This run uses the IHP SG13G2 PDK with a modified .lib file. The gates' delay, capacitance and power values were changed, so the results differ from those of the original IHP SG13G2. The other PDK files (.lef, .gds, wire RC) are unchanged.

**src/rtl/ycr_rsp_router.sv**
```systemverilog
// Response router: keeps an in-order FIFO of accepted requester IDs and steers
// each downstream response (ack, data, error) to the owning requester one cycle later.
module ycr_rsp_router #(
   parameter int DEPTH = 4,
   parameter int DW    = 32
) (
   input  logic          clk,
   input  logic          rstn,
   input  logic          cmd_vld,
   input  logic [1:0]    cmd_id,
   input  logic          rsp_ack,
   input  logic [DW-1:0] rsp_rdata,
   input  logic          rsp_err,
   input  logic          err_clr,
   output logic [3:0]    core_ack,
   output logic [DW-1:0] core_rdata,
   output logic [3:0]    core_err,
   output logic          cmd_stall,
   output logic          outst_empty,
   output logic          ovf_err,
   output logic          unexp_err
);

   localparam int AW = $clog2(DEPTH);
   localparam logic [AW:0] FULL_CNT = (AW+1)'(DEPTH);

   logic [AW-1:0] wr_ptr_q, wr_ptr_d;
   logic [AW-1:0] rd_ptr_q, rd_ptr_d;
   logic [AW:0]   cnt_q, cnt_d;
   logic [1:0]    id_mem_q [DEPTH];

   logic [3:0]    core_ack_q, core_ack_d;
   logic [3:0]    core_err_q, core_err_d;
   logic [DW-1:0] core_rdata_q, core_rdata_d;
   logic          ovf_q, ovf_d;
   logic          unexp_q, unexp_d;

   logic          full, empty, push, pop;
   logic [1:0]    head_id;

   assign full    = (cnt_q == FULL_CNT);
   assign empty   = (cnt_q == '0);
   // A pop frees a slot in the same cycle, so a push at full is still accepted.
   assign pop     = rsp_ack && !empty;
   assign push    = cmd_vld && (!full || pop);
   assign head_id = id_mem_q[rd_ptr_q];

   always_comb begin
      wr_ptr_d     = wr_ptr_q;
      rd_ptr_d     = rd_ptr_q;
      cnt_d        = cnt_q;
      core_ack_d   = '0;
      core_err_d   = '0;
      core_rdata_d = core_rdata_q;

      if (push) wr_ptr_d = wr_ptr_q + 1'b1;
      if (pop)  rd_ptr_d = rd_ptr_q + 1'b1;

      case ({push, pop})
         2'b10:   cnt_d = cnt_q + 1'b1;
         2'b01:   cnt_d = cnt_q - 1'b1;
         default: cnt_d = cnt_q;
      endcase

      if (pop) begin
         core_ack_d   = 4'b0001 << head_id;
         core_err_d   = rsp_err ? (4'b0001 << head_id) : 4'b0000;
         core_rdata_d = rsp_rdata;
      end

      // Set events take priority over a same-cycle clear.
      ovf_d   = (cmd_vld && full && !pop) || (ovf_q && !err_clr);
      unexp_d = (rsp_ack && empty) || (unexp_q && !err_clr);
   end

   always_ff @(posedge clk or negedge rstn) begin
      if (!rstn) begin
         wr_ptr_q     <= '0;
         rd_ptr_q     <= '0;
         cnt_q        <= '0;
         core_ack_q   <= '0;
         core_err_q   <= '0;
         core_rdata_q <= '0;
         ovf_q        <= 1'b0;
         unexp_q      <= 1'b0;
      end else begin
         wr_ptr_q     <= wr_ptr_d;
         rd_ptr_q     <= rd_ptr_d;
         cnt_q        <= cnt_d;
         core_ack_q   <= core_ack_d;
         core_err_q   <= core_err_d;
         core_rdata_q <= core_rdata_d;
         ovf_q        <= ovf_d;
         unexp_q      <= unexp_d;
      end
   end

   // ID storage needs no reset: entries are only read once cnt marks them valid.
   always_ff @(posedge clk) begin
      if (push) id_mem_q[wr_ptr_q] <= cmd_id;
   end

   assign core_ack    = core_ack_q;
   assign core_err    = core_err_q;
   assign core_rdata  = core_rdata_q;
   assign cmd_stall   = full;
   assign outst_empty = empty;
   assign ovf_err     = ovf_q;
   assign unexp_err   = unexp_q;

endmodule

```
**config.mk**
```make
export PLATFORM = ihp-sg13g2
export DESIGN_NAME = ycr_rsp_router
export DESIGN_NICKNAME = d
export VERILOG_FILES = /design/src/rtl/ycr_rsp_router.sv
export SDC_FILE = /design/constraint.sdc
export NUM_CORES = 1
export LEC_CHECK = 0
export BUFFER_PORTS_ARGS = -buffer_cell sg13g2_buf_2
export CAP_MARGIN = 20
export CELL_PAD_IN_SITES_DETAIL_PLACEMENT = 1
export CELL_PAD_IN_SITES_GLOBAL_PLACEMENT = 2
export CORE_MARGIN = 20
export CORE_UTILIZATION = 35
export CTS_CLUSTER_SIZE = 4
export DETAILED_ROUTE_END_ITERATION = 6
export HOLD_SLACK_MARGIN = 0.15
export LIB_FILES = /design/modified/sg13g2_stdcell_typ_1p20V_25C.lib
export PLACE_DENSITY = 0.87
export RECOVER_POWER = 50
export SYNTH_ARGS = -nofsm -noshare
export SYNTH_HDL_FRONTEND = slang
export SYNTH_SLANG_ARGS = --single-unit
```
**constraint.sdc**
```tcl
create_clock -name clk -period 0.9 [get_ports clk]
set_input_delay 0.225 -clock clk [delete_from_list [all_inputs] [get_ports clk]]
set_output_delay 0.225 -clock clk [all_outputs]
set_load 0.02 [all_outputs]
```
**ihp-sg13g2_excerpts/config.mk**
```make
# Excerpt of ihp-sg13g2/config.mk
# A value set with ?= is a default, which the design's own settings replace.
export DONT_USE_CELLS += \
sg13g2_lgcp_1 \
sg13g2_sighold \
sg13g2_slgcp_1 \
sg13g2_dfrbp_2
export CORE_MARGIN ?= 17.5
export PLACE_DENSITY ?= 0.65
export MIN_ROUTING_LAYER    ?= Metal2
export MAX_ROUTING_LAYER    ?= Metal5
```
**ihp-sg13g2_excerpts/tech.lef**
```lef
# Excerpt of ihp-sg13g2/lef/sg13g2_tech.lef
LAYER Metal2
  TYPE ROUTING ;
  DIRECTION VERTICAL ;
  PITCH 0.48 ;
  WIDTH 0.20 ;
END Metal2
LAYER Metal3
  TYPE ROUTING ;
  DIRECTION HORIZONTAL ;
  PITCH 0.42 ;
  WIDTH 0.20 ;
END Metal3
LAYER Metal4
  TYPE ROUTING ;
  DIRECTION VERTICAL ;
  PITCH 0.48 ;
  WIDTH 0.20 ;
END Metal4
LAYER Metal5
  TYPE ROUTING ;
  DIRECTION HORIZONTAL ;
  PITCH 0.42 ;
  WIDTH 0.20 ;
END Metal5
# Excerpt of ihp-sg13g2/lef/sg13g2_stdcell.lef
SITE CoreSite
  CLASS CORE ;
  SIZE 0.48 BY 3.78 ;
END CoreSite
```
**ihp-sg13g2_excerpts/setRC.tcl**
```tcl
# Excerpt of ihp-sg13g2/setRC.tcl
# kohm/um and pF/um, for estimates until the routed wires are extracted.
set_layer_rc -layer Metal2 -resistance 2.53519E-03 -capacitance 1.69121E-04
set_layer_rc -layer Metal3 -resistance 1.54329E-03 -capacitance 1.82832E-04
set_layer_rc -layer Metal4 -resistance 6.31424E-04 -capacitance 1.66454E-04
set_layer_rc -layer Metal5 -resistance 6.84051E-04 -capacitance 8.57431E-05
set_wire_rc -signal -resistance 2.07259E-03 -capacitance 1.73072E-04
set_wire_rc -clock -resistance 2.48603E-03 -capacitance 1.44812E-04
```
**ihp-sg13g2_excerpts/modified/cells.lib**
```liberty
/* modified .lib: these are not the original PDK's values */
/* An excerpt, not the whole library; the values are the modified ones that the flow read. It holds,
   for a selection of cell families, the type with the most instances after synthesis of the first
   run. It also covers part of the worst setup path after synthesis of the first run. Some of that
   path's arcs have their delay table, with only the index points near the path's slews and loads.
   Where several tables fit an arc's edges, the slowest sets its delay; tables that set no delay on
   this path are left out. Further tables are examples, with their first few index points only.
   Everything else is left out. */
/* /design/modified/sg13g2_stdcell_typ_1p20V_25C.lib (modified) */
library (sg13g2_stdcell_typ_1p20V_25C) {
  delay_model : table_lookup;
  capacitive_load_unit (1,pf);
  leakage_power_unit : "1pW";
  time_unit : "1ns";
  voltage_unit : "1V";
  input_threshold_pct_fall : 50;
  input_threshold_pct_rise : 50;
  nom_voltage : 1.2;
  output_threshold_pct_fall : 50;
  output_threshold_pct_rise : 50;
  slew_lower_threshold_pct_fall : 20;
  slew_lower_threshold_pct_rise : 20;
  slew_upper_threshold_pct_fall : 80;
  slew_upper_threshold_pct_rise : 80;
  power_lut_template (POWER_7x7ds1) {
    variable_1 : input_transition_time;
    variable_2 : total_output_net_capacitance;
  }
  lu_table_template (TIMING_DELAY_7x7ds1) {
    variable_1 : input_net_transition;
    variable_2 : total_output_net_capacitance;
  }
  power_lut_template (passive_POWER_7x1ds1) {
    variable_1 : input_transition_time;
  }
  cell (sg13g2_a21oi_1) {
    area : 9.072;
    cell_leakage_power : 198.045;
    pin (Y) {
      direction : "output";
      function : "!((A1*A2)+B1)";
      timing () {
        related_pin : "A1";
        timing_sense : negative_unate;
        timing_type : combinational;
        cell_rise (TIMING_DELAY_7x7ds1) {
          index_1 ("0.0186, 0.0966, 0.174");
          index_2 ("0.001, 0.0234");
          values ( \
            "0.0370591, 0.141175", \
            "0.0573918, 0.166818", \
            "0.0685219, 0.188377" \
          );
        }
      }
    }
    pin (A1) {
      direction : "input";
      capacitance : 0.00449074;
      rise_capacitance : 0.00444902;
      fall_capacitance : 0.00453246;
    }
    pin (A2) {
      direction : "input";
      capacitance : 0.00454374;
      rise_capacitance : 0.00461277;
      fall_capacitance : 0.00447471;
    }
    pin (B1) {
      direction : "input";
      capacitance : 0.00428865;
      rise_capacitance : 0.00439371;
      fall_capacitance : 0.00418361;
    }
  }
  cell (sg13g2_and4_1) {
    area : 14.5152;
    cell_leakage_power : 233.94;
    pin (X) {
      direction : "output";
      function : "(A*B*C*D)";
      timing () {
        related_pin : "A";
        timing_sense : positive_unate;
        timing_type : combinational;
        cell_rise (TIMING_DELAY_7x7ds1) {
          index_1 ("0.0186, 0.0966");
          index_2 ("0.001, 0.0234");
          values ( \
            "0.0830616, 0.143555", \
            "0.105018, 0.166011" \
          );
        }
      }
    }
    pin (A) {
      direction : "input";
      capacitance : 0.00348356;
      rise_capacitance : 0.00346391;
      fall_capacitance : 0.00350322;
    }
    pin (B) {
      direction : "input";
      capacitance : 0.00366881;
      rise_capacitance : 0.00371948;
      fall_capacitance : 0.00361813;
    }
    pin (C) {
      direction : "input";
      capacitance : 0.00366205;
      rise_capacitance : 0.00372641;
      fall_capacitance : 0.00359769;
    }
    pin (D) {
      direction : "input";
      capacitance : 0.00367375;
      rise_capacitance : 0.00375198;
      fall_capacitance : 0.0035955;
    }
  }
  cell (sg13g2_buf_4) {
    area : 14.5152;
    cell_leakage_power : 914.229;
    pin (X) {
      direction : "output";
      function : "A";
      timing () {
        related_pin : "A";
        timing_sense : positive_unate;
        timing_type : combinational;
        cell_rise (TIMING_DELAY_7x7ds1) {
          index_1 ("0.0186, 0.0966, 0.174");
          index_2 ("0.001, 0.0936, 0.156");
          values ( \
            "0.0552729, 0.114248, 0.148585", \
            "0.0877984, 0.147696, 0.181855", \
            "0.110814, 0.172641, 0.206667" \
          );
        }
      }
    }
    pin (A) {
      direction : "input";
      capacitance : 0.00518301;
      rise_capacitance : 0.00540288;
      fall_capacitance : 0.00496315;
    }
  }
  cell (sg13g2_dfrbpq_1) {
    area : 48.9888;
    cell_leakage_power : 699.407;
    pin (Q) {
      direction : "output";
      function : "IQ";
      timing () {
        related_pin : "CLK";
        timing_sense : non_unate;
        timing_type : rising_edge;
        cell_rise (TIMING_DELAY_7x7ds1) {
          index_1 ("0.0186, 0.0966");
          index_2 ("0.001, 0.0234, 0.039");
          values ( \
            "0.0875347, 0.124071, 0.148328", \
            "0.108574, 0.145433, 0.169755" \
          );
        }
      }
    }
    pin (CLK) {
      direction : "input";
      capacitance : 0.00407143;
      rise_capacitance : 0.00436494;
      fall_capacitance : 0.00372899;
      internal_power () {
        rise_power (passive_POWER_7x1ds1) {
          index_1 ("0.0186, 0.0966");
          values ( \
            "0.00706995, 0.00682272" \
          );
        }
      }
    }
    pin (D) {
      direction : "input";
      capacitance : 0.00208684;
      rise_capacitance : 0.00207201;
      fall_capacitance : 0.00210169;
    }
    pin (RESET_B) {
      direction : "input";
      capacitance : 0.00747739;
      rise_capacitance : 0.00749199;
      fall_capacitance : 0.00746522;
    }
    ff (IQ,IQN) {
      clear : "RESET_B'";
      clocked_on : "CLK";
      next_state : "D";
    }
  }
  cell (sg13g2_inv_1) {
    area : 5.4432;
    cell_leakage_power : 107.735;
    pin (Y) {
      direction : "output";
      function : "!(A)";
      timing () {
        related_pin : "A";
        timing_sense : negative_unate;
        timing_type : combinational;
        cell_rise (TIMING_DELAY_7x7ds1) {
          index_1 ("0.0186, 0.0966");
          index_2 ("0.001, 0.0234");
          values ( \
            "0.0170687, 0.0704644", \
            "0.0330617, 0.105725" \
          );
        }
      }
    }
    pin (A) {
      direction : "input";
      capacitance : 0.00329757;
      rise_capacitance : 0.00335708;
      fall_capacitance : 0.00323807;
    }
  }
  cell (sg13g2_mux2_1) {
    area : 18.144;
    cell_leakage_power : 431.093;
    pin (X) {
      direction : "output";
      function : "(!S*A0)+(S*A1)";
      timing () {
        related_pin : "S";
        timing_sense : negative_unate;
        timing_type : combinational;
        when : "(A0 * !A1)";
        cell_rise (TIMING_DELAY_7x7ds1) {
          index_1 ("0.0966, 0.174, 0.3294");
          index_2 ("0.001, 0.0234");
          values ( \
            "0.0967609, 0.141836", \
            "0.110222, 0.15528", \
            "0.129329, 0.174429" \
          );
        }
      }
      internal_power () {
        related_pin : "S";
        rise_power (POWER_7x7ds1) {
          index_1 ("0.0186, 0.0966, 0.174");
          index_2 ("0.001, 0.0234, 0.039");
          values ( \
            "0.00580913, 0.00605272, 0.00607032", \
            "0.00575068, 0.00598191, 0.00601928", \
            "0.00573071, 0.00591663, 0.00595605" \
          );
        }
      }
    }
    pin (A0) {
      direction : "input";
      capacitance : 0.00358691;
      rise_capacitance : 0.00364168;
      fall_capacitance : 0.00353212;
    }
    pin (A1) {
      direction : "input";
      capacitance : 0.00372115;
      rise_capacitance : 0.0037757;
      fall_capacitance : 0.00366659;
    }
    pin (S) {
      direction : "input";
      capacitance : 0.0065149;
      rise_capacitance : 0.0065746;
      fall_capacitance : 0.0064552;
    }
  }
  cell (sg13g2_nand2_1) {
    area : 7.2576;
    cell_leakage_power : 112.119;
    pin (Y) {
      direction : "output";
      function : "!(A*B)";
    }
    pin (A) {
      direction : "input";
      capacitance : 0.00346312;
      rise_capacitance : 0.00351317;
      fall_capacitance : 0.00341306;
    }
    pin (B) {
      direction : "input";
      capacitance : 0.00357374;
      rise_capacitance : 0.00371524;
      fall_capacitance : 0.00343224;
    }
  }
  cell (sg13g2_nand3b_1) {
    area : 12.7008;
    pin (Y) {
      direction : "output";
      function : "!(!A_N*B*C)";
      timing () {
        related_pin : "A_N";
        timing_sense : positive_unate;
        timing_type : combinational;
        cell_rise (TIMING_DELAY_7x7ds1) {
          index_1 ("0.0186, 0.0966");
          index_2 ("0.001, 0.0234");
          values ( \
            "0.0477699, 0.103965", \
            "0.0768619, 0.133608" \
          );
        }
      }
    }
    pin (A_N) {
      direction : "input";
      capacitance : 0.00266707;
      rise_capacitance : 0.00270302;
      fall_capacitance : 0.00263111;
    }
    pin (B) {
      direction : "input";
      capacitance : 0.00356771;
      rise_capacitance : 0.00369455;
      fall_capacitance : 0.00344086;
    }
    pin (C) {
      direction : "input";
      capacitance : 0.00358781;
      rise_capacitance : 0.00373338;
      fall_capacitance : 0.00344224;
    }
  }
  cell (sg13g2_nand4_1) {
    area : 10.8864;
    pin (Y) {
      direction : "output";
      function : "!(A*B*C*D)";
      timing () {
        related_pin : "D";
        timing_sense : negative_unate;
        timing_type : combinational;
        cell_fall (TIMING_DELAY_7x7ds1) {
          index_1 ("0.0186, 0.0966");
          index_2 ("0.001, 0.0234");
          values ( \
            "0.072172, 0.226974", \
            "0.0946508, 0.252287" \
          );
        }
      }
    }
    pin (A) {
      direction : "input";
      capacitance : 0.00344524;
      rise_capacitance : 0.00348296;
      fall_capacitance : 0.0034075;
    }
    pin (B) {
      direction : "input";
      capacitance : 0.00361241;
      rise_capacitance : 0.00372838;
      fall_capacitance : 0.00349643;
    }
    pin (C) {
      direction : "input";
      capacitance : 0.00363488;
      rise_capacitance : 0.0037661;
      fall_capacitance : 0.00350366;
    }
    pin (D) {
      direction : "input";
      capacitance : 0.00359921;
      rise_capacitance : 0.00374552;
      fall_capacitance : 0.0034529;
    }
  }
  cell (sg13g2_nor2_1) {
    area : 7.2576;
    cell_leakage_power : 160.042;
    pin (Y) {
      direction : "output";
      function : "!(A+B)";
      timing () {
        related_pin : "A";
        timing_sense : negative_unate;
        timing_type : combinational;
        cell_rise (TIMING_DELAY_7x7ds1) {
          index_1 ("0.0186, 0.0966, 0.174");
          index_2 ("0.001, 0.0234");
          values ( \
            "0.0264272, 0.108938", \
            "0.0413347, 0.128545", \
            "0.0494348, 0.145653" \
          );
        }
      }
      internal_power () {
        related_pin : "B";
        rise_power (POWER_7x7ds1) {
          index_1 ("0.0186, 0.0966, 0.174");
          index_2 ("0.001, 0.0234");
          values ( \
            "0.00156733, 0.00186049", \
            "0.0015088, 0.00168276", \
            "0.00161692, 0.00166724" \
          );
        }
      }
    }
    pin (A) {
      direction : "input";
      capacitance : 0.00361841;
      rise_capacitance : 0.00358449;
      fall_capacitance : 0.00365232;
    }
    pin (B) {
      direction : "input";
      capacitance : 0.00347368;
      rise_capacitance : 0.0035614;
      fall_capacitance : 0.00338595;
    }
  }
  cell (sg13g2_o21ai_1) {
    area : 9.072;
    cell_leakage_power : 162.099;
    pin (Y) {
      direction : "output";
      function : "!((A1+A2)*B1)";
      timing () {
        related_pin : "A1";
        timing_sense : negative_unate;
        timing_type : combinational;
        cell_rise (TIMING_DELAY_7x7ds1) {
          index_1 ("0.0186, 0.0966");
          index_2 ("0.001, 0.0234");
          values ( \
            "0.0494627, 0.165484", \
            "0.0705577, 0.189464" \
          );
        }
      }
    }
    pin (A1) {
      direction : "input";
      capacitance : 0.00421444;
      rise_capacitance : 0.00433023;
      fall_capacitance : 0.00409865;
    }
    pin (A2) {
      direction : "input";
      capacitance : 0.00417575;
      rise_capacitance : 0.00440942;
      fall_capacitance : 0.00394207;
    }
    pin (B1) {
      direction : "input";
      capacitance : 0.00401204;
      rise_capacitance : 0.00412453;
      fall_capacitance : 0.00389955;
    }
  }
  cell (sg13g2_or2_1) {
    area : 9.072;
    cell_leakage_power : 151.661;
    pin (X) {
      direction : "output";
      function : "(A+B)";
      timing () {
        related_pin : "A";
        timing_sense : positive_unate;
        timing_type : combinational;
        cell_rise (TIMING_DELAY_7x7ds1) {
          index_1 ("0.0186, 0.0966, 0.174");
          index_2 ("0.001, 0.0234");
          values ( \
            "0.0411477, 0.0893089", \
            "0.0682772, 0.11682", \
            "0.0857728, 0.134951" \
          );
        }
      }
    }
    pin (A) {
      direction : "input";
      capacitance : 0.00316;
      rise_capacitance : 0.0031479;
      fall_capacitance : 0.00317208;
    }
    pin (B) {
      direction : "input";
      capacitance : 0.00294031;
      rise_capacitance : 0.00300667;
      fall_capacitance : 0.00287395;
    }
  }
  cell (sg13g2_tiehi) {
    area : 7.2576;
    cell_leakage_power : 81.8732;
    pin (L_HI) {
      direction : "output";
      function : "1";
    }
  }
  cell (sg13g2_xnor2_1) {
    area : 14.5152;
    cell_leakage_power : 268.778;
    pin (Y) {
      direction : "output";
      function : "!(A^B)";
      timing () {
        related_pin : "A";
        timing_sense : non_unate;
        timing_type : combinational;
        cell_rise (TIMING_DELAY_7x7ds1) {
          index_1 ("0.0186, 0.0966, 0.174");
          index_2 ("0.001, 0.0234, 0.039");
          values ( \
            "0.0478686, 0.164045, 0.243185", \
            "0.0721053, 0.192353, 0.271814", \
            "0.0871615, 0.216803, 0.29695" \
          );
        }
      }
    }
    pin (A) {
      direction : "input";
      capacitance : 0.00713967;
      rise_capacitance : 0.00718182;
      fall_capacitance : 0.00709752;
    }
    pin (B) {
      direction : "input";
      capacitance : 0.00646215;
      rise_capacitance : 0.0064892;
      fall_capacitance : 0.0064351;
    }
  }
}
```
(results with the modified .lib)
## Cells and area after synthesis of the first run, for the excerpt's cell types

Instances and area:

| cell type | number | area (µm²) |
|---|---|---|
| dfrbpq_1 | 57 | 2792.4 |
| mux2_1 | 40 | 725.8 |
| nor2_1 | 9 | 65.3 |
| nand2_1 | 8 | 58.1 |
| inv_1 | 5 | 27.2 |
| and4_1 | 4 | 58.1 |
| buf_4 | 4 | 58.1 |
| xnor2_1 | 4 | 58.1 |
| a21oi_1 | 4 | 36.3 |
| o21ai_1 | 4 | 36.3 |
| nand3b_1 | 1 | 12.7 |
| nand4_1 | 1 | 10.9 |
| or2_1 | 1 | 9.1 |
| tiehi | 1 | 7.3 |
| other types (11) | 24 | 284.8 |
| all cells | 167 | 4240.2 |

## Worst setup path after synthesis of the first run, arc by arc

Ideal clock, no wire load.

- Path type: input to register
- Input arrival: 0.2250 ns

Arcs:

| cell type | timing arc | edge in and out | slew at the input (ns) | load capacitance (pF) | arc delay (ns) |
|---|---|---|---|---|---|
| nand3b_1 | A_N to Y | rise to rise | 0.0000 | 0.0054 | 0.0518 |
| buf_4 | A to X | rise to rise | 0.0437 | 0.0268 | 0.0823 |
| nand4_1 | D to Y | rise to fall | 0.0347 | 0.0129 | 0.1594 |
| mux2_1 | S to X | fall to rise | 0.1529 | 0.0021 | 0.1087 |

- Data arrival time: 0.6273 ns
- Required time: 0.8355 ns
- Setup slack: 0.2082 ns

(results with the modified .lib)
==> results, run 1 <==
- Together, buffers and inverters on the worst path number 1.
- The count of boundary I/O pins is 84.
- The multiplexer area fraction after synthesis is 18.9%.
- The post-route antenna net violation count is 0.
- The die height is 150 um.
- CTS built an H-tree with a depth of 4.
- The maximum fanout count along the critical path is 6.
- The max-fanout violation count is 1.
- The flip-flop and latch count after synthesis is 57.
- STA classifies the critical path endpoint as an output pin.
- The cell count after synthesis came out at 167.
- The number of antenna violations at the first check in global routing was 0.
- For this block, the via count after detailed routing is 1773.
- 0 antenna diodes ended up in the layout.
- The number of warnings issued by yosys is 1.
- Summed over all failing endpoints, the final setup total negative slack is 0 ns.
- The congestion estimate from routability-driven global placement came to 0.491.
- The width of the die is 150 um.
- The worst vdd rail ir drop is 19.3 mV.
- The worst-margin pin slew is 0.253 ns.
- The final instance area is 6220 um^2.
- Dividing the detail-routed via count by the number of cells gives 5.32.
- The floorplan step defined a die boundary enclosing 22500 um^2.
- The fraction of the mapped netlist area in simple logic gates is 9.11%.
- The xor and xnor fraction of the mapped netlist area is 1.37%.
- The cell class contributing the biggest share of worst-path delay is simple AND/OR/NAND/NOR gates.
- Dividing the detail-routed wire length by the instance count gives 32.0 um.
- The cell sitting at the root of the clock tree is a buf_4.
- Synthesis instantiated 25 different standard cells from the library.
- In this run, CTS created clock tree buffers numbering 17.
- The final critical path time including I/O delays and setup is 0.871 ns.
- After the first detailed-routing iteration, the DRC count stood at 88.
- Of the cells placed in the final design, the portion with a size suffix greater than 1 is 31.5%.
- The starting density of the core is 36.6%.
- The first TritonRoute pass finished after 4 iterations.
- After synthesis, the largest family of logic cells by area is multiplexers.
- The number of buffers on the longest clock path is 2.
- The top cell type by area accounts for 65.9% of the synthesized area.
- Detailed placement finished with a half-perimeter wire length of 7000 um.
- The run finished, with violations left.
- A synthesized cell averages 25.4 um^2.
- The area after detailed placement is 5180 um^2.
- The total setup violations reported at the end of the flow is 0.
- The number of hold-slack violations in the final timing report came to 0.
- Setup repair after global routing could not meet its margin everywhere.
- Dividing the final minimum period by the clock period gives 96.7%.
- The most used flip-flop cell after synthesis is dfrbpq_1.
- For this run, the slowest stage of the critical path takes 0.12 ns.
- The count of input and output buffers is 83.
- Summed over all cells, the static leakage comes to 568 nW.
- The via count of the first global-routing pass was 1980.
- The area growth from synthesis to layout is 46.7%.
- The largest net degree at the start of global routing is 17.
- After detailed routing, the total wire length is 10600 um.
- The clock tree from TritonCTS is done.
- Headroom to the max-slew limit came out at 89.9%.
- The worst setup path is launched from a flop.
- The signal on the critical path passes through nor2_2, and2_1, buf_2.
- Across every metal layer, demand over resource in global routing totals 6.58%.
- The final clock skew is 0.00687 ns.
- The clock-pin transition on the worst setup and hold timing paths is 0.03 ns.
- dfrbpq_1 is the most common cell in the netlist.
- The fraction of the mapped netlist area in compound gates is 1.97%.
- The final count of pins violating max slew is 0.
- The share of the Yosys chip area taken by registers is 65.9%.
- The count of inserted tapcells is 0.
- At the later pin of the worst-skew pair, clock insertion delay measures 0.29 ns.
- The required time at the endpoint of the critical path is 0.67 ns.
- In this run the power density over the cells is 1320 nW/um^2.
- The biggest area contributor in the post-synthesis netlist is dfrbpq_1.
- Cells fill 53.7% of the core in the end.
- The count of standard-cell rows is 28.
- Based on the critical path, the design can be clocked at up to 1.15 GHz.
- The remaining global-route overflow is 0.
- For this run, design rule violations remaining after detail routing come to 0.
- The final reports fail on max-fanout violations.
- In the final design database the tool counted 368 nets.
- The setup slack of the critical path after layout is 0.0295 ns.
- Ranked by total cell area, the synthesized netlist is headed by dfrbpq_1 (66%), mux2_1 (17%), mux4_1 (1.8%).
- The mapped cell area is 4240 um^2.
- Counting instances in the post-synthesis netlist gives the leading cell types as dfrbpq_1 (57), mux2_1 (40), nor2_1 (9).
- The master of the slowest instance on the critical path is dfrbpq_2.
- The arrival time at the worst endpoint is 0.65 ns.
- The count of maximum capacitance violations is 0.
- Before CTS, the worst setup slack after placement is 0.0782 ns.
- After floorplanning, the core was sized to cover 11600 um^2.
- On the final layout, the worst hold slack is 0.186 ns.
- The critical setup path kind is flop to output pin.
- The first global-routing pass estimated 15300 um of wire.
- The worst hold path belongs to the class flop to flop.
- Clock tree synthesis found a total of 57 sinks.
[metrics by stage]
stage | total power, mW | cells
6_report | 8.18 | 333
5_1_grt | 8.65 | 333
4_1_cts | 8.25 | 332
3_5_place_dp | 6.27 | 269
3_3_place_gp | 6.18 | 269
2_1_floorplan | 5.22 | 174
[cells by family after synthesis]
kind of cell	after synthesis
other	1
AOI/OAI and AO/OA	9
muxes	42
and+or+nand+nor	42
DFF	57
xor gates and xnor gates	4
buffers and inverters	12
[layout by cell type (no fill, tap or decap), drive strengths merged]
cell         Yosys  routed
tiehi            1       8
a21oi            4       4
dlygate4sd3      0      39
mux2            40      40
nor2            10      10
xnor2            4       4
or2              1       1
nand2b           4       4
mux4             2       2
nand4            1       1
nor3             3       3
and2             1       1
nand2            8       8
nand3            5       5
and4             4       4
o21ai            4       4
buf              7     127
a22oi            1       1
inv              5       5
nand3b           1       1
dfrbpq          57      57
nor2b            4       4
[cell type report]
class / instances / area (um^2)
Multi-Input combinational cell: 97 / 1330
Clock buffer: 24 / 455
Timing Repair Buffer: 142 / 1550
Inverter: 5 / 27.2
Sequential cell: 57 / 2800
Fill cell: 724 / 5360
Tie cell: 8 / 58.1
[metal layers]
| metal | wire, um | up-vias | GRT usage (%) |
|---|---|---|---|
| Metal5 | 0 | - | 0 |
| Metal4 | 80 | 0 | 0 |
| Metal3 | 4560 | 18 | 10.2 |
| Metal2 | 6000 | 809 | 16.9 |
| Metal1 | - | 946 | - |
[registers in the layout, indices dropped and copies added, names as in the netlist]
signal and count:
cnt_q 3, core_ack 4, ovf_err 1, wr_ptr_q 2, core_rdata 32, core_err 4
unexp_err 1, id_mem_q 8, rd_ptr_q 2
[path summary, 6_finish.rpt]
check	start	endpoint	slack, ns	cells after the start
setup / recovery	cnt_q[1]$_DFFE_PN0P_	cmd_stall	0.03	3
hold / removal	core_rdata[14]$_DFFE_PN0P_	core_rdata[14]$_DFFE_PN0P_	0.19	1
setup reg to reg	cnt_q[2]$_DFFE_PN0P_	rd_ptr_q[1]$_DFFE_PN0P_	0.12	7
hold reg to reg	core_rdata[14]$_DFFE_PN0P_	core_rdata[14]$_DFFE_PN0P_	0.19	1
max in group asynchronous	rstn	core_rdata[13]$_DFFE_PN0P_	0.07	4
min in group asynchronous	rstn	core_rdata[4]$_DFFE_PN0P_	0.51	2
[power breakdown]
group	switching (mW)	internal (mW)
clock network	0.978	0.862
logic	1.59	0.942
registers	0.582	3.23
total	3.14	5.04
[timing repair]
item | in CTS | in global routing
setup buffers | 0 | 1
gates resized for setup | 1 | 1
hold buffers | 39 | 0
setup endpoints to repair | 1 | 2
pin swaps | 0 | 2
endpoints found under the hold margin | 50 | 0
(Power assumes the default switching activity.)
==> run 2: changes to the inputs <==
Settings changed: BUFFER_PORTS_ARGS -buffer_cell sg13g2_buf_2 to -buffer_cell sg13g2_buf_4.
(results with the modified .lib)
==> results, run 2 (synthesis gave the netlist of run 1 again) <==
- The max-fanout violation count came to 1.
- After global routing the overflow that remains totals 0.
- Relative to the synthesized area, the layout overhead comes to 57.3%.
- The final count of pins violating max slew was 0.
- The number of buffers created by CTS is 17.
- At the pin with the least slew margin, the transition time is 0.250 ns.
- The total length of routed wires is 10600 um.
- The H-tree was split into 4 levels.
- The leading cell type in the layout, fill and taps excluded is buf_4.
- The worst setup path is launched from a primary input.
- The clock-pin transition on the worst setup and hold timing paths is 0.03 ns.
- STA classifies the critical path endpoint as an asynchronous set/reset pin.
- The count of inserted tapcells is 0.
- The tool flagged a number of max-cap violations equal to 0.
- Cells fill 57.6% of the core in the end.
- The headroom to the max-slew limit is 90.0%.
- Static timing analysis puts the maximum clock frequency at 1.16 GHz.
- The clock latency reported for the late side of the worst-skew pair is 0.29 ns.
- The number of design rule violations left after detail routing is 0.
- Prior to clock tree synthesis, the placed netlist has a worst setup slack of 0.0877 ns.
- The total iterations of the first detailed-routing run is 4.
- The first global-routing pass estimated 15600 um of wire.
- The via count of the first global-routing pass is 2056.
- The worst-case IR drop observed on VDD is 11.9 mV.
- Data arrives at the worst endpoint at 1.07 ns.
- Sequential cells account for 45.2% of the total power.
- The routed length per placed instance is 31.5 um.
- The number of antenna violations at the first check in global routing is 0.
- The number of hold-slack violations in the final timing report was 0.
- After layout, the minimum clock period comes to 0.861 ns.
- The ratio of cells with drive above 1 in the final layout is 31.8%.
- The detail route stage leaves a number of antenna-violating nets equal to 0.
- For this design the top-level I/O count stands at 84.
- Dividing total power by cell area gives a power density of 1280 nW/um^2.
- Hold timing on the final database bottoms out at a slack of 0.186 ns.
- The post-DP HPWL is 7010 um.
- In this run the core area contains 28 standard-cell rows.
- The wire length the detailed router placed on Metal2 is 5810 um.
- Global routing used 6.66% of the available tracks across all layers.
- The internal power consumption is 5.28 mW.
- The setup slack of the critical path after layout is 0.0387 ns.
- The net switching share of the total power is 37.9%.
- The largest net degree at the start of global routing is 17.
- The type of the most critical hold path is flop to flop.
- Counting tap cells, the placed design contains a total of 272 instances.
- The net count reported at finish is 372.
- Counting along the longest clock path gives a buffer depth of 2.
- The setup total negative slack is 0 ns.
- In this run the power spent charging and discharging nets is 3.23 mW.
- The die is 150 um tall.
- The completed layout was analyzed and its total power is 8.51 mW.
- The startpoint of the lowest-slack register-to-register path is cnt_q[2]$_DFFE_PN0P_.
- STA puts the critical path data required time at 1.11 ns.
- The number of standard cells in the layout, taps in and fillers out is 337.
- The layout has 676 filler cells.
- In this run the critical register-to-register path is captured at core_rdata[12]$_DFFE_PN0P_.
- The via count normalized by instance count is 5.39.
- The final clock skew is 0.00361 ns.
- The width of the die is 150 um.
- 0 antenna diodes ended up in the layout.
- The terminating pin of the worst hold path is id_mem_q[3][0]$_DFFE_PP_.
- The maximum fanout count along the critical path is 8.
- Of the total power, the clock network draws 22.0%.
- The die covers 22500 um^2.
- The wire length on Metal3 is 4720 um.
- Counting instances, the worst hold path has a depth of 1.
- The tree is rooted in a buf_4.
- The register with the most flip-flops in the layout has 32 of them.
- The area inside the core boundary is 11600 um^2.
- The startpoint identified for the worst hold timing path is id_mem_q[3][0]$_DFFE_PP_.
- For this design the static power due to leakage is 563 nW.
- For the worst flop-to-flop path, the logic depth is 6.
- The top cell types in the final layout, fill and taps aside, are buf_4 (74), dfrbpq_1 (54), mux2_1 (40).
- The post-route clock period utilization is 95.7%.
- After routing the design area is 6670 um^2.
- The area after detailed placement is 5650 um^2.
- The clock tree from TritonCTS is done.
- The flow ran to the end, but the final reports show violations.
- The final reports fail on max-fanout violations.
- The register-to-register setup slack is 0.16 ns.
- Clock tree synthesis found a total of 57 sinks.
- The count of input and output buffers is 83.
- Detailed routing inserted a total of 1815 vias.
- Wire segments on Metal4 add up to 77 um in the final route.
- The worst setup path is of the primary input to asynchronous set/reset pin kind.
- Of the total power, combinational logic draws 32.7%.
- The final RePlAce weighted congestion is 0.492.
- The starting density of the core is 36.6%.
- In this run, the number of DRC markers left after iteration 0 of detailed routing was 80.
- The total setup violations reported at the end of the flow is 0.
[run 2: cell count changes in the layout (fill, tap and decap cells not counted), sizes merged]
| cell | change |
|---|---|
| buf | +3 |
| dlygate4sd2 | +1 |
[run 2: area by class of cell]
| class | instances | area [um^2] | area share (%) |
|---|---|---|---|
| multi-input cells | 97 | 1330 | 19.9 |
| clock buffers | 24 | 455 | 6.83 |
| tie cells | 8 | 58.1 | 0.870 |
| inverters | 5 | 27.2 | 0.408 |
| repair buffers | 146 | 2000 | 30.0 |
| flip-flops and latches | 57 | 2800 | 41.9 |
[run 2: how the worst max path moves through the flow]
stage                              start                    endpoint  slack (ns)
finish                              rstn  core_rdata[28]$_DFFE_PN0P_        0.04
global route        cnt_q[0]$_DFFE_PN0P_                   cmd_stall      -0.001
CTS                 cnt_q[2]$_DFFE_PN0P_                 outst_empty        0.01
detailed placement               rsp_ack   core_rdata[1]$_DFFE_PN0P_        0.09
global placement                 rsp_ack   core_rdata[0]$_DFFE_PN0P_        0.11
floorplan                        rsp_ack    id_mem_q[0][0]$_DFFE_PP_        0.21
[run 2: worst max-delay path, cell delays in order]
cell and delay [ns]:
dlygate4sd3_1 0.27, buf_1 0.17, buf_1 0.21, buf_2 0.18
[run 2: metal layers]
metal,up-vias,share of wire [%],GRT usage [%]
Metal1,960,-,-
Metal3,9,44,10.2
Metal2,846,55,17.1
Metal5,-,0,0
Metal4,0,0.73,0.146
[run 2: timing repair]
item	CTS	global route
endpoints found under the hold margin	51	0
hold buffers	39	0
gates resized for setup	0	3
setup buffers	0	2
setup endpoints to repair	0	2
[run 2: power by group through the flow]
stage | registers (mW) | clock network, mW | logic, mW
6_report | 3.85 | 1.88 | 2.78
5_1_grt | 3.96 | 2.04 | 3.04
4_1_cts | 3.83 | 1.87 | 2.84
3_5_place_dp | 3.83 | 0 | 2.73
3_3_place_gp | 3.82 | 0 | 2.70
2_1_floorplan | 4.14 | 0 | 1.08
==> run 3: changes to the inputs <==
Settings changed: ABC_AREA set to 1, GPL_TIMING_DRIVEN set to 0, PLACE_DENSITY 0.87 to 0.89.
(results with the modified .lib)
==> results, run 3 <==
- The netlist uses 20 different library cells.
- For this design the static power due to leakage is 564 nW.
- After synthesis, the mean cell area works out to 22.0 um^2.
- The tree is rooted in a buf_4.
- After detailed routing, the number of remaining DRC violations is 0.
- The final count of pins violating max slew is 0.
- Summing all placed instances gives a cell area of 5700 um^2.
- The maximum fanout count along the critical path is 4.
- The synthesized design spends more area on one cell type than any other, namely dfrbpq_1.
- In this run, the number of DRC markers left after iteration 0 of detailed routing was 53.
- For this floorplan the total number of well-tap instances is 0.
- The worst-margin pin slew is 0.249 ns.
- For the final database, setup skew stands at 0.00350 ns.
- The sink count of the clock tree is 57.
- The via count of the first global-routing pass is 2108.
- The maximum achievable frequency is 1.17 GHz.
- The tool flagged a number of max-cap violations equal to 0.
- Synthesis produced a netlist whose cell count is 198.
- In the detailed route, the total length drawn on Metal3 is 5100 um.
- The total length of routed wires is 10700 um.
- From bottom edge to top edge, the die measures 152 um.
- Entering global routing, the biggest net connects 17 pins.
- The required time at the endpoint of the critical path is 0.67 ns.
- The final reports fail on max-fanout violations.
- The min-delay analysis places its worst path in the category flop to flop.
- Sorting the synthesized cells by area gives the leading types as dfrbpq_1 (64%), mux2_1 (14%), nor2_1 (6.3%).
- The total iterations of the first detailed-routing run is 4.
- The top cell types in the final layout, fill and taps aside, are buf_4 (83), dfrbpq_1 (54), dlygate4sd3_1 (39).
- Compared with the post-synthesis result, the final layout area differs by 56.5%.
- The critical setup path kind is flop to output pin.
- STA classifies the critical path endpoint as an output pin.
- The post-route antenna net violation count is 0.
- The ratio of cells with drive above 1 in the final layout is 36.1%.
- The floorplan step set the die width to 152 um.
- Overall power consumption after layout is estimated at 7.05 mW.
- Hold is met by 0.179 ns.
- The commonest cells after synthesis are dfrbpq_1 (57), nor2_1 (38), mux2_1 (33).
- Sequential cells were found to cover 64.1% of the synthesized design area.
- The maximum level of the CTS H-tree is 4.
- The most used flip-flop cell after synthesis is dfrbpq_1.
- For this configuration, the core starts out at a cell density of 36.9%.
- The run finished, with violations left.
- The HPWL after detailed placement is 7370 um.
- The leading cell type by number of instances after synthesis is dfrbpq_1.
- 84 I/O pins were placed.
- The mapped cell area is 4350 um^2.
- Leaving out fill and tap cells, the most frequent cell in the layout is buf_4.
- The post-route clock period utilization is 95.1%.
- The total power divided by cell area is 1030 nW/um^2.
- The final RePlAce weighted congestion is 0.579.
- The routed length on Metal4 is 2 um.
- The worst vdd rail ir drop is 24.0 mV.
- The register with the most flip-flops in the layout has 32 of them.
- The final critical path time including I/O delays and setup is 0.856 ns.
- For this run, the number of Yosys warnings is 1.
- The type of element launching the critical path is a flop.
- The synthesized design devotes to its leading area cell type 64.1% of total area.
- Routed signal wires occupy layers up through Metal4.
- Clock-pin slew was measured on the worst setup and hold paths at 0.03 ns.
- The routed layout has 1886 vias.
- Synthesis inferred 57 register bits.
- TritonCTS built the clock tree.
- In this run the tightest slew margin relative to its limit is 90.1%.
- The number of hold-slack violations in the final timing report was 0.
- The via count normalized by instance count is 5.15.
- The total setup violations reported at the end of the flow is 0.
- The share of the core filled with cells is 57.8%.
- The number of antenna violations at the first check in global routing is 0.
- In this run the deepest clock path goes through 2 buffers.
- The total die area is 23000 um^2.
- The area inside the core boundary is 11800 um^2.
- The net count reported at finish is 401.
- The first global-routing pass estimated 16400 um of wire.
- After detailed routing, the average wire length per cell comes to 29.1 um.
- The count of buffers added on input and output ports is 83.
- 0 antenna diodes ended up in the layout.
- After routing the design area is 6820 um^2.
- Global routing finished with a remaining overflow of 0.
- The arrival time at the worst endpoint is 0.63 ns.
- The wire length the detailed router placed on Metal2 is 5560 um.
- The clock latency reported for the late side of the worst-skew pair is 0.29 ns.
- The global-route total usage across every layer is 6.68%.
- In this run the core area contains 28 standard-cell rows.
- The max-fanout violation count is 1.
- The number of buffers created by CTS is 17.
-- run 3: per-layer routing --
metal | vias up | global-route usage [%]
Metal1 | 1016 | -
Metal2 | 868 | 15.8
Metal3 | 2 | 11.4
Metal4 | 0 | 0.0197
Metal5 | - | 0
-- run 3: critical path: stages, from the launching register on --
cell,delay (ns)
dfrbpq_2,0.11
nor3_2,0.12
buf_4,0.11
-- run 3: timing repair --
action	in CTS	in global routing
hold buffers	39	0
pin swaps	0	1
endpoints found under the setup margin	24	4
setup buffers	0	2
endpoints found under the hold margin	46	0
gates cloned	0	0
gates resized for setup	4	3
-- run 3: cell families after synthesis --
kind of cell              count (synthesis)  synth area share [%]
muxes                                    36                  15.1
DFF                                      57                  64.1
buffers and inverters                    26                  4.96
xor gates and xnor gates                  3                  1.00
AOI/OAI and AO/OA                         4                 0.874
other                                     1                 0.167
and+or+nand+nor                          71                  13.8
-- run 3: layout make-up --
class | count | area [um^2]
sequential | 57 | 2800
multi-input combinational | 114 | 1340
buffer | 4 | 94.3
inverter | 22 | 122
clock buffer | 24 | 455
tie | 8 | 58.1
timing repair buffer | 137 | 1950
fill | 720 | 4970
-- run 3: stage by stage --
stage	setup WS, ns	instances	TNS [ns]
after detailed placement	-0.268	301	-7.13
final	0.0439	366	0
after global routing	-0.00272	366	-0.00272
after CTS	0.0126	364	0
after floorplan	0.268	205	0
after global placement	0.158	288	0
-- run 3: final timing paths --
path | from | endpoint | slack, ns | depth (start not counted)
max | cnt_q[2]$_DFFE_PN0P_ | outst_empty | 0.04 | 2
min | id_mem_q[3][1]$_DFFE_PP_ | id_mem_q[3][1]$_DFFE_PP_ | 0.18 | 2
max reg2reg | cnt_q[2]$_DFFE_PN0P_ | core_rdata[25]$_DFFE_PN0P_ | 0.06 | 7
min reg2reg | id_mem_q[3][1]$_DFFE_PP_ | id_mem_q[3][1]$_DFFE_PP_ | 0.18 | 2
max in group asynchronous | rstn | core_ack[0]$_DFF_PN0_ | 0.27 | 4
min in group asynchronous | rstn | rd_ptr_q[0]$_DFFE_PN0P_ | 0.22 | 2
-- run 3: report_power, final --
group	internal, mW	total [mW]	switching, mW
combinational	0.761	1.97	1.21
clock	0.862	1.84	0.980
sequential	2.85	3.23	0.381
